===== src/rtl/sd_dat_rx.sv =====
`default_nettype none
// +--------------------------------------------------------------------------+
// | Module      : sd_dat_rx                                                  |
// | Description : SD 4-bit DAT line block receiver writing nibbles to RAM,   |
// |               with end-bit check and optional per-line CRC16 check.      |
// | Option      : define SD_DAT_RX_CRC_EN to build the CRC16 check logic.    |
// | Revision    : 1.0 - initial release                                      |
// +--------------------------------------------------------------------------+

module sd_dat_rx #(
  parameter int addr_width   = 10,
  parameter int timeout_bits = 16
) (
  input  logic                  clk,
  input  logic                  rst,
  input  logic                  start,
  input  logic                  bit_en,
  input  logic [3:0]            dat_in,
  output logic                  write_en,
  output logic [addr_width-1:0] waddr,
  output logic [3:0]            din,
  output logic                  busy,
  output logic                  done,
  output logic                  crc_fail,
  output logic                  end_err,
  output logic                  timeout
);

  typedef enum logic [2:0] {
    S_IDLE       = 3'd0,
    S_WAIT_START = 3'd1,
    S_DATA       = 3'd2,
    S_CRC        = 3'd3,
    S_END_BIT    = 3'd4,
    S_DONE       = 3'd5
  } state_t;

  localparam logic [addr_width-1:0]   c_last_addr = '1;
  localparam logic [timeout_bits-1:0] c_wait_max  = '1;

  state_t                  r_state;
  logic [addr_width-1:0]   r_nib_cnt;
  logic [timeout_bits-1:0] r_wait_cnt;
  logic [3:0]              r_crc_cnt;
  logic                    r_end_bad;
  logic                    r_write_en;
  logic [addr_width-1:0]   r_waddr;
  logic [3:0]              r_din;
  logic                    r_busy;
  logic                    r_done;
  logic                    r_end_err;
  logic                    r_timeout;
  logic                    w_accept;

  assign w_accept = (r_state == S_IDLE) && start;

  always_ff @(posedge clk) begin
    if (rst) begin
      r_state    <= S_IDLE;
      r_nib_cnt  <= '0;
      r_wait_cnt <= '0;
      r_crc_cnt  <= '0;
      r_end_bad  <= 1'b0;
      r_write_en <= 1'b0;
      r_waddr    <= '0;
      r_din      <= '0;
      r_busy     <= 1'b0;
      r_done     <= 1'b0;
      r_end_err  <= 1'b0;
      r_timeout  <= 1'b0;
    end else begin
      r_write_en <= 1'b0;
      r_done     <= 1'b0;
      r_timeout  <= 1'b0;
      case (r_state)
        S_IDLE: begin
          if (start) begin
            r_state    <= S_WAIT_START;
            r_busy     <= 1'b1;
            r_nib_cnt  <= '0;
            r_wait_cnt <= '0;
            r_crc_cnt  <= '0;
            r_end_bad  <= 1'b0;
            r_end_err  <= 1'b0;
          end
        end
        S_WAIT_START: begin
          if (bit_en) begin
            if (dat_in == 4'h0) begin
              r_state <= S_DATA;
            end else begin
              r_wait_cnt <= r_wait_cnt + 1'b1;
              // The increment about to land on the all-ones value ends the wait
              if (r_wait_cnt == c_wait_max - 1'b1) begin
                r_timeout <= 1'b1;
                r_busy    <= 1'b0;
                r_state   <= S_IDLE;
              end
            end
          end
        end
        S_DATA: begin
          if (bit_en) begin
            r_write_en <= 1'b1;
            r_waddr    <= r_nib_cnt;
            r_din      <= dat_in;
            if (r_nib_cnt == c_last_addr) begin
              r_state <= S_CRC;
            end else begin
              r_nib_cnt <= r_nib_cnt + 1'b1;
            end
          end
        end
        S_CRC: begin
          if (bit_en) begin
            r_crc_cnt <= r_crc_cnt + 1'b1;
            if (r_crc_cnt == 4'hF) begin
              r_state <= S_END_BIT;
            end
          end
        end
        S_END_BIT: begin
          if (bit_en) begin
            r_end_bad <= (dat_in != 4'hF);
            r_state   <= S_DONE;
          end
        end
        S_DONE: begin
          r_done    <= 1'b1;
          r_end_err <= r_end_bad;
          r_busy    <= 1'b0;
          r_state   <= S_IDLE;
        end
        default: begin
          r_busy  <= 1'b0;
          r_state <= S_IDLE;
        end
      endcase
    end
  end

  assign write_en = r_write_en;
  assign waddr    = r_waddr;
  assign din      = r_din;
  assign busy     = r_busy;
  assign done     = r_done;
  assign end_err  = r_end_err;
  assign timeout  = r_timeout;

`ifdef SD_DAT_RX_CRC_EN
  localparam logic [15:0] c_poly = 16'h1021;

  logic [3:0] w_line_bad;
  logic       r_crc_fail;

  for (genvar l = 0; l < 4; l++) begin : g_line
    logic [15:0] r_calc;
    logic [15:0] r_rx;

    always_ff @(posedge clk) begin
      if (rst || w_accept) begin
        r_calc <= '0;
        r_rx   <= '0;
      end else if (bit_en && (r_state == S_DATA)) begin
        r_calc <= {r_calc[14:0], 1'b0} ^ ({16{r_calc[15] ^ dat_in[l]}} & c_poly);
      end else if (bit_en && (r_state == S_CRC)) begin
        r_rx <= {r_rx[14:0], dat_in[l]};
      end
    end

    assign w_line_bad[l] = (r_calc != r_rx);
  end

  always_ff @(posedge clk) begin
    if (rst || w_accept) begin
      r_crc_fail <= 1'b0;
    end else if (r_state == S_DONE) begin
      r_crc_fail <= |w_line_bad;
    end
  end

  assign crc_fail = r_crc_fail;
`else
  assign crc_fail = 1'b0;
`endif

endmodule

`default_nettype wire


===== config.mk =====
export PLATFORM = asap7
export DESIGN_NAME = sd_dat_rx
export DESIGN_NICKNAME = d
export VERILOG_FILES = /design/src/rtl/sd_dat_rx.sv
export SDC_FILE = /design/constraint.sdc
export NUM_CORES = 1
export LEC_CHECK = 0
export BUFFER_PORTS_ARGS = -buffer_cell BUFx2_ASAP7_75t_R
export CAP_MARGIN = 10
export CELL_PAD_IN_SITES_DETAIL_PLACEMENT = 1
export CELL_PAD_IN_SITES_GLOBAL_PLACEMENT = 1
export CORE_ASPECT_RATIO = 1.1
export CORE_MARGIN = 1.2
export CORE_UTILIZATION = 38
export CORNER = TC
export DETAILED_ROUTE_END_ITERATION = 8
export PLACE_DENSITY_LB_ADDON = 0.1
export SETUP_SLACK_MARGIN = 30.0
export SYNTH_ARGS = -nofsm -noshare
export SYNTH_HDL_FRONTEND = slang
export SYNTH_SLANG_ARGS = --single-unit
export TNS_END_PERCENT = 1

===== constraint.sdc =====
# times in ps, capacitances in fF
create_clock -name clk -period 280 [get_ports clk]
set_clock_uncertainty 15 [all_clocks]
set_input_delay 0 -clock clk [delete_from_list [all_inputs] [get_ports clk]]
set_output_delay 0 -clock clk [all_outputs]
set_load 2 [all_outputs]

### Word level (Yosys, flattened, before mapping)

Cells that the tools add are included.

| storage, ports and cells | value |
|---|---|
| bits in registers | 53 |
| bits of input ports | 8 |
| output and inout port bits | 20 |
| word-level logic and storage cells | 90 |

| cells by class | value |
|---|---|
| add/subtract/negate cells | 3 |
| equality and inequality tests | 20 |
| mux-type cells | 33 |
| bitwise logic cells | 4 |
| reduce and logical (&&, ||, !) cells | 18 |

Operators by type and width:

| operator | number |
|---|---|
| 16-bit two-way mux | 3 |
| 16-bit case mux with 2 select lines | 1 |
| 10-bit two-way mux | 3 |
| 3-bit two-way mux | 9 |
| 2-bit != test, second input constant | 10 |
| 10-bit case mux with 2 select lines | 1 |
| 16-bit by 1-bit adder with 16-bit output, second input constant | 1 |
| 16-bit == test, second input constant | 1 |
| 3-bit case mux with 5 select lines | 1 |
| 10-bit by 1-bit adder with 10-bit output, second input constant | 1 |
| 10-bit == test, second input constant | 1 |
| 2-bit nonzero test | 5 |
| 1-bit two-way mux | 9 |
| 4-bit two-way mux | 2 |
| 4-bit case mux with 2 select lines | 1 |
| 4-bit AND reduction | 2 |
| 8-bit AND reduction | 1 |
| 3-bit by 2-bit == test with 1-bit output, second input constant | 2 |
| 3-bit == test, second input constant | 2 |
| 3-bit AND reduction | 2 |
| 5-bit AND reduction | 1 |
| 4-bit by 1-bit adder with 4-bit output, second input constant | 1 |
| 4-bit == test, second input constant | 1 |
| 4-bit logical NOT | 1 |
| 11 further kinds | 16 |

### Longest topological paths before layout

Gate-level depths: netlist of run 1.

| depth | value |
|---|---|
| word-level depth | 5 |
| mapped depth | 7 |

### Worst setup path after synthesis of run 1

OpenSTA, ideal clock, no wires.

| timing | value |
|---|---|
| path type | flip-flop to flip-flop |
| from | register r_wait_cnt[4] |
| to | register r_state[2] |
| library setup time | 6.8 ps |
| arrival | 282.0 ps |
| setup slack | -23.7 ps |
| cell stages (with the launch flop) | 7 |
| clock period less this slack | 303.7 ps |
| path through | DFFHQNx1 > OR4x1 > OR4x1 > BUFx6f > OA21x2 > OR4x1 > OA211x2 |

| on the way | value |
|---|---|
| cells in the longest elaborated chain, start to end | 3 |

Ends and longest elaborated chain:

| what | line | RTL |
|---|---|---|
| start, declared | 43 | `logic [timeout_bits-1:0] r_wait_cnt;` |
| start signal, assigned | 92 | `r_wait_cnt <= r_wait_cnt + 1'b1;` |
| 16-bit == test | 94 | `if (r_wait_cnt == c_wait_max - 1'b1) begin` |
| 3-bit != test (no source line) | -- |  |
| 8-bit AND reduction (no source line) | -- |  |
| end signal, assigned | 90 | `r_state <= S_DATA;` |
| end signal, assigned | 97 | `r_state <= S_IDLE;` |
| end signal, assigned | 108 | `r_state <= S_CRC;` |
| end, declared | 41 | `state_t r_state;` |

Every way passes these cells.
A chain may end at the register's enable or synchronous reset.

### Final worst setup path of run 1

| timing | value |
|---|---|
| from | register r_wait_cnt[6] |
| to | register r_state[2] |

The elaborated chain is that of the path after synthesis.

==> impl_metrics.tcl, run 1 <==
set metrics [dict create \
    ys_seq_area_frac 0.385 \
    failed_checks "negative setup slack" \
    power_frac_comb 0.443 \
    cts.path.max_buffers 2 \
    syn_avg_cell_area_sq_um 0.122 \
    initial_core_util 0.392 \
    tns_ps -4.02 \
    power_density_nw_per_um2 15700 \
    ant_nets 0 \
    via_per_inst 6.30 \
    grt_max_degree 19 \
    clock_sink_count 53 \
    core_sq_um 102 \
    hold_path_end "timeout" \
    grt_pass1_wl_um 1450 \
    antenna_cells 0 \
    finalPower_mw 0.812 \
    ioPinCount 28 \
    p_int_mw 0.538 \
    grt_pass1_vias 3166 \
    overflow 0 \
    status "finished with violations" \
    die_w_um 12.2 \
    die-area_sq_um 161 \
    ys_seq_elements 53 \
    worstPathMaxFanout 6 \
    reg2reg_to "r_state[2]" \
    vias 3138 \
    p_leak_nw 51.0 \
    max_freq_ghz 3.52 \
    num-nets-final 427 \
    finalHoldViolCount 0 \
    root_buffer "BUFx2" \
    setup_viol 1 \
    critPathKind "reg -> reg" \
    postSynthCellCount 328 \
    yosys_warnings 1 \
    gp_congestion 0.534 \
    critPathCaptureType "flop" \
    yosys.cell_types.count 28 \
    p_sw_mw 0.274 \
    slew_viol_final 0 \
    routed_wl_um 877 \
    routedWlPerCell_um 1.76 \
    clkSlewWorstSetupHoldPaths_ps 54 \
    cts_inserted_buffers 5 \
    synthesis.nets 336 \
    worst_slew_pin_slew_ps 63.7 \
    drt_iter0_drc 59 \
    htree_num_levels 2 \
    hold_class "in -> reg" \
    setup_ws_ps -4.02 \
    worstHoldPathCells 5 \
    finalCritPeriodShare 1.01 \
    swShare 0.337 \
    drc 0 \
    drive_gt1_frac 0.462 \
    dp_hpwl_um 626 \
    die_h_um 13.2 \
    cap_viol_max_count 0 \
    r2r_slack_ps -4 \
    num_rows 39 \
    syn-cell-area_sq_um 40.1 \
    grt_usage 0.0677 \
    irDropWorstVdd_v 0.00420 \
    finalCriticalPeriod_ps 284 \
    rsz0062_at_grt "yes" \
    io_buffers 26 \
    clk_latency_ps 62 \
    cts_tree "done" \
    required_ps 329 \
    r2r-start "r_wait_cnt[6]" \
    slew_headroom 0.801 \
    p_seq_frac 0.342 \
    first_pass_iters 2 \
    reg2regPathDepth 5 \
    syn_to_final_growth_pct 28.7 \
    cp-start-kind "flop" \
    hp-start "bit_en" \
    clockPowerShare 0.215 \
    cp.arrival_ps 333 \
]
[kinds of logic after synthesis]
kind of cell,Yosys count,share of synthesized area
AO/OA/AOI/OAI,77,0.226
flip-flops,53,0.385
XOR/XNOR,5,0.0200
buffers and inverters,72,0.0926
AND/OR/NAND/NOR,120,0.276
other,1,0.00109
[registers in the layout, indices dropped and copies added, names as in the netlist]
signal and flops:
r_wait_cnt 16, busy 1, end_err 1, waddr 10
timeout 1, r_nib_cnt 10, write_en 1, done 1
r_end_bad 1, din 4, r_state 3, r_crc_cnt 4
[power groups by stage]
| stage | Combinational, mW | Sequential [mW] | Clock (mW) |
|---|---|---|---|
| finish | 0.360 | 0.278 | 0.175 |
| global route | 0.379 | 0.280 | 0.184 |
| CTS | 0.356 | 0.277 | 0.177 |
| detailed placement | 0.337 | 0.287 | 0 |
| global placement | 0.337 | 0.286 | 0 |
| floorplan | 0.243 | 0.280 | 0 |
[timing repair]
action	4_1_cts	5_1_grt
pin swaps	23	11
setup buffers	3	0
hold endpoints to repair	18	0
gates cloned	1	0
hold buffers	25	0
resized for setup	10	7
endpoints found under the setup margin	48	50
[how the worst max path moves through the flow]
| stage | start | end | slack, ps | depth (start not counted) |
|---|---|---|---|---|
| finish | r_wait_cnt[6] | r_state[2] | -4 | 5 |
| global route | r_state[0] | r_state[2] | -8 | 6 |
| CTS | r_wait_cnt[7] | r_state[2] | -2 | 5 |
| detailed placement | r_state[1] | r_state[2] | -4 | 5 |
| global placement | r_state[1] | r_state[2] | -0.9 | 5 |
| floorplan | r_wait_cnt[4] | r_state[2] | -24 | 6 |
[layer usage]
metal | wire length (um) | track usage | vias up
M7 | 0 | 0 | -
M5 | 16 | 0.0145 | 0
M2 | 349 | 0.143 | 1717
M1 | - | - | 1305
M6 | 0 | 0 | 0
M4 | 35 | 0.0141 | 21
M3 | 475 | 0.153 | 95
[placed cells by master, fill, tap and decap left out, types with 9 or more instances in the layout]
master,count
BUFx2,56
INVx1,53
DFFHQNx1,51
BUFx3,44
OA211x2,23
AND3x1,19
OR2x2,17
OR3x1,17
OR4x1,16
AND2x2,13
AO21x1,12
OAI21x1,12
OA21x2,11
NOR2x1,10
NAND2x1,9
[layout make-up]
cell class / instances / area [sq um]
Inverter: 55 / 2.43
Fill cell: 732 / 50.7
Multi-Input combinational cell: 203 / 21.6
Clock inverter: 1 / 0.350
Sequential cell: 53 / 15.5
Clock buffer: 7 / 1.24
Tie cell: 1 / 0.0437
Timing Repair Buffer: 100 / 8.27
Tap cell: 78 / 2.27
[through the flow]
stage                     cell area, sq um  setup WS (ps)  std cells  utilization  hold WS (ps)
final                                 51.7          -4.02        498        0.505          5.88
after global routing                  51.7          -8.12        498        0.505          5.80
after CTS                             51.4          -2.31        498        0.502          1.63
after detailed placement              47.2          -3.78        461        0.461          23.5
after global placement                47.2         -0.887        461        0.461          23.9
after floorplan                       40.1          -23.7        328            -          4.40
[Yosys cell counts]
cell / n / area share
AND2x2: 13 / 0.028
AND3x1: 21 / 0.046
AND4x1: 7 / 0.018
AND5x1: 2 / 0.0058
AO211x2: 1 / 0.0058
AO21x1: 13 / 0.028
AO22x1: 2 / 0.0065
AO31x2: 2 / 0.012
AO32x1: 3 / 0.0087
AOI211x1: 4 / 0.017
AOI21x1: 6 / 0.017
BUFx2: 16 / 0.029
BUFx6f: 1 / 0.0036
DFFHQNx1: 53 / 0.39
INVx1: 55 / 0.060
NAND2x1: 11 / 0.024
NAND3x1: 1 / 0.0040
NOR2x1: 12 / 0.026
NOR3x1: 1 / 0.0040
OA211x2: 23 / 0.067
OA21x2: 11 / 0.028
OAI21x1: 12 / 0.035
OR2x2: 17 / 0.037
OR3x1: 18 / 0.039
OR4x1: 16 / 0.041
OR5x1: 1 / 0.0029
TIELOx1: 1 / 0.0011
XNOR2x2: 5 / 0.020
[critical path, cell delays in order, from the launching register on]
cell	delay [ps]
DFFHQNx1	64
OR4x1	43
OR4x1	54
OA21x2	39
OR4x1	34
OA211x2	35
Note: power is estimated with default switching activity, not from simulation.
==> run 2, diff against run 1 <==
- ABC_AREA: unset -> 1
==> run 2 against run 1 <==
Compared with the run above:
- the run now ends clean
- global-route usage down 0.071 points
- die area grew 8.5%
- hold slack lost 3.6 ps
- clock power is 24% lower
- first-iteration DRC count down 63%
- wire length is 3.6% higher
- synthesized cell count up 9.5%
- utilization is 1.6 points lower
- critical path depth rose by 4
==> impl_metrics.tcl, run 2 <==
set metrics [dict create \
    status "finished clean" \
    largest_reg_flops 16 \
    swShare 0.386 \
    clkSlewWorstSetupHoldPaths_ps 29 \
    clockPowerShare 0.160 \
    grt_max_degree 16 \
    synthesis.nets 367 \
    rsz0062_at_grt "yes" \
    final_common_cell "INVx1" \
    cts_inserted_buffers 5 \
    clock_sink_count 53 \
    final_cell_area_sq_um 55.5 \
    initial_core_util 0.391 \
    syn_to_final_growth_pct 25.0 \
    yosys-top-cells-area "DFFHQNx1, NAND2x1, OA21x2" \
    vias 3159 \
    slew_viol_final 0 \
    core_sq_um 114 \
    drc 0 \
    finalHoldViolCount 0 \
    drive_gt1_frac 0.400 \
    clk_latency_ps 60 \
    seq_area_sq_um 15.5 \
    syn-cell-area_sq_um 44.4 \
    placed_area_sq_um 51.8 \
    overflow 0 \
    critPathCaptureType "flop" \
    first_pass_iters 2 \
    io_buffers 26 \
    top_register "r_wait_cnt" \
    num_rows 41 \
    setup_ws_ps 0.497 \
    hold_class "in -> reg" \
    die-area_sq_um 174 \
    yosys.cell_types.count 31 \
    via_per_inst 5.90 \
    p_int_mw 0.510 \
    antenna_cells 0 \
    irDropWorstVdd_v 0.00586 \
    power_density_nw_per_um2 15000 \
    multi_input_area_sq_um 25.6 \
    cp.arrival_ps 313 \
    max_freq_ghz 3.58 \
    num-nets-final 460 \
    ys_seq_area_frac 0.348 \
    gp_congestion 0.524 \
    yosys_warnings 1 \
    die_h_um 13.7 \
    required_ps 313 \
    htree_num_levels 2 \
    nFillCells 815 \
    power_frac_comb 0.504 \
    synth.most_common_cell "INVx1" \
    ys_seq_elements 53 \
    ant_nets 0 \
    netlist.area_leader.share 0.348 \
    die_w_um 12.7 \
    synth_top_cell_by_area "DFFHQNx1" \
    setup_viol 0 \
    grt_pass1_vias 3308 \
    cts.path.max_buffers 2 \
    postSynth.asyncResetShare 0 \
    synth_commonest_cells "INVx1, DFFHQNx1, NAND2x1" \
    finalCriticalPeriod_ps 280 \
    p_leak_nw 51.1 \
    root_buffer "BUFx4" \
    whs_ps 2.25 \
    cp-start-kind "flop" \
    place_inst 500 \
    preCtsSetupSlack_ps -5.96 \
    synth_flop_cell "DFFHQNx1" \
    final_cell_mix "INVx1, DFFHQNx1, BUFx2, NAND2x1, BUFx3" \
    final_cells 535 \
    syn_avg_cell_area_sq_um 0.124 \
    slew_headroom 0.680 \
    p_sw_mw 0.320 \
    worst_slew_pin_slew_ps 102 \
    cap_viol_max_count 0 \
    finalPower_mw 0.831 \
    dp_hpwl_um 698 \
    p_seq_frac 0.336 \
    drt_iter0_drc 22 \
    routed_wl_um 909 \
    grt_usage 0.0670 \
    finalCritPeriodShare 0.998 \
    cts_tree "done" \
    worstPathMaxFanout 7 \
    critPathKind "reg -> reg" \
    routedWlPerCell_um 1.70 \
    postSynthCellCount 359 \
    ioPinCount 28 \
    grt_pass1_wl_um 1550 \
]
[run 2: cell count changes in the layout (fill, tap and decap cells not counted), sizes merged, moves of 5 or more]
cell,change
NOR2,+30
XNOR2,-5
NAND3,+13
OR2,-16
AND3,-10
OA21,+22
NAND2,+32
OR3,-13
OR4,-16
AOI21,+20
OA211,-22
[run 2: metal layers]
metal | global-route usage | wire length, um | vias to the layer above
M5 | 0.0187 | 26 | 0
M3 | 0.157 | 511 | 61
M2 | 0.130 | 346 | 1739
M1 | - | - | 1333
M7 | 0 | 0 | -
M6 | 0 | 0 | 0
M4 | 0.0147 | 25 | 26
[run 2: metrics by stage]
step / utilization / setup TNS [ps]
after floorplan: - / -219
after global placement: 0.456 / -9.48
after detailed placement: 0.456 / -33.4
after CTS: 0.487 / -0.333
after global routing: 0.488 / -114
final: 0.488 / 0
[run 2: path summary, 6_finish.rpt]
| path | startpoint | cells past startpoint | slack [ps] | end |
|---|---|---|---|---|
| max reg2reg | r_state[2] | 9 | 0.5 | r_wait_cnt[2] |
| min | rst | 4 | 2 | r_wait_cnt[0] |
| min reg2reg | r_wait_cnt[3] | 1 | 39 | r_wait_cnt[3] |
| max | r_state[2] | 9 | 0.5 | r_wait_cnt[2] |
[run 2: what timing repair did]
item | in CTS | in global routing
hold endpoints to repair | 28 | 0
pin swaps | 17 | 8
endpoints found under the setup margin | 49 | 49
setup buffers | 3 | 2
resized for setup | 15 | 0
hold buffers | 22 | 0
[run 2: logic make-up after synthesis]
kind of cell,share of synthesized area
flops,0.348
buf+inv,0.0808
compound gates,0.234
other cells,0.000986
xor+xnor,0.0108
simple gates,0.325
[run 2: worst max-delay path: stages (launching register included)]
cell	delay, ps
DFFHQNx1	72
BUFx3	28
NAND2x2	11
NOR2x2	15
INVx3	8
OAI21x1	20
NOR2x2	25
AND2x2	29
NAND2x1	15
AND3x2	29
[run 2: cell type report]
cell class	count	area share
Clock buffer	8	0.0171
Inverter	59	0.0484
Multi-Input combinational cell	236	0.461
Sequential cell	53	0.279
Tap cell	82	0.0431
Tie cell	1	0.000789
Timing Repair Buffer	96	0.150
[run 2: power by group through the flow]
stage	Clock [mW]	Combinational [mW]	Sequential (mW)
after detailed placement	0	0.386	0.290
after global routing	0.143	0.440	0.280
after floorplan	0	0.275	0.290
after CTS	0.137	0.423	0.279
final	0.133	0.418	0.279
after global placement	0	0.384	0.290
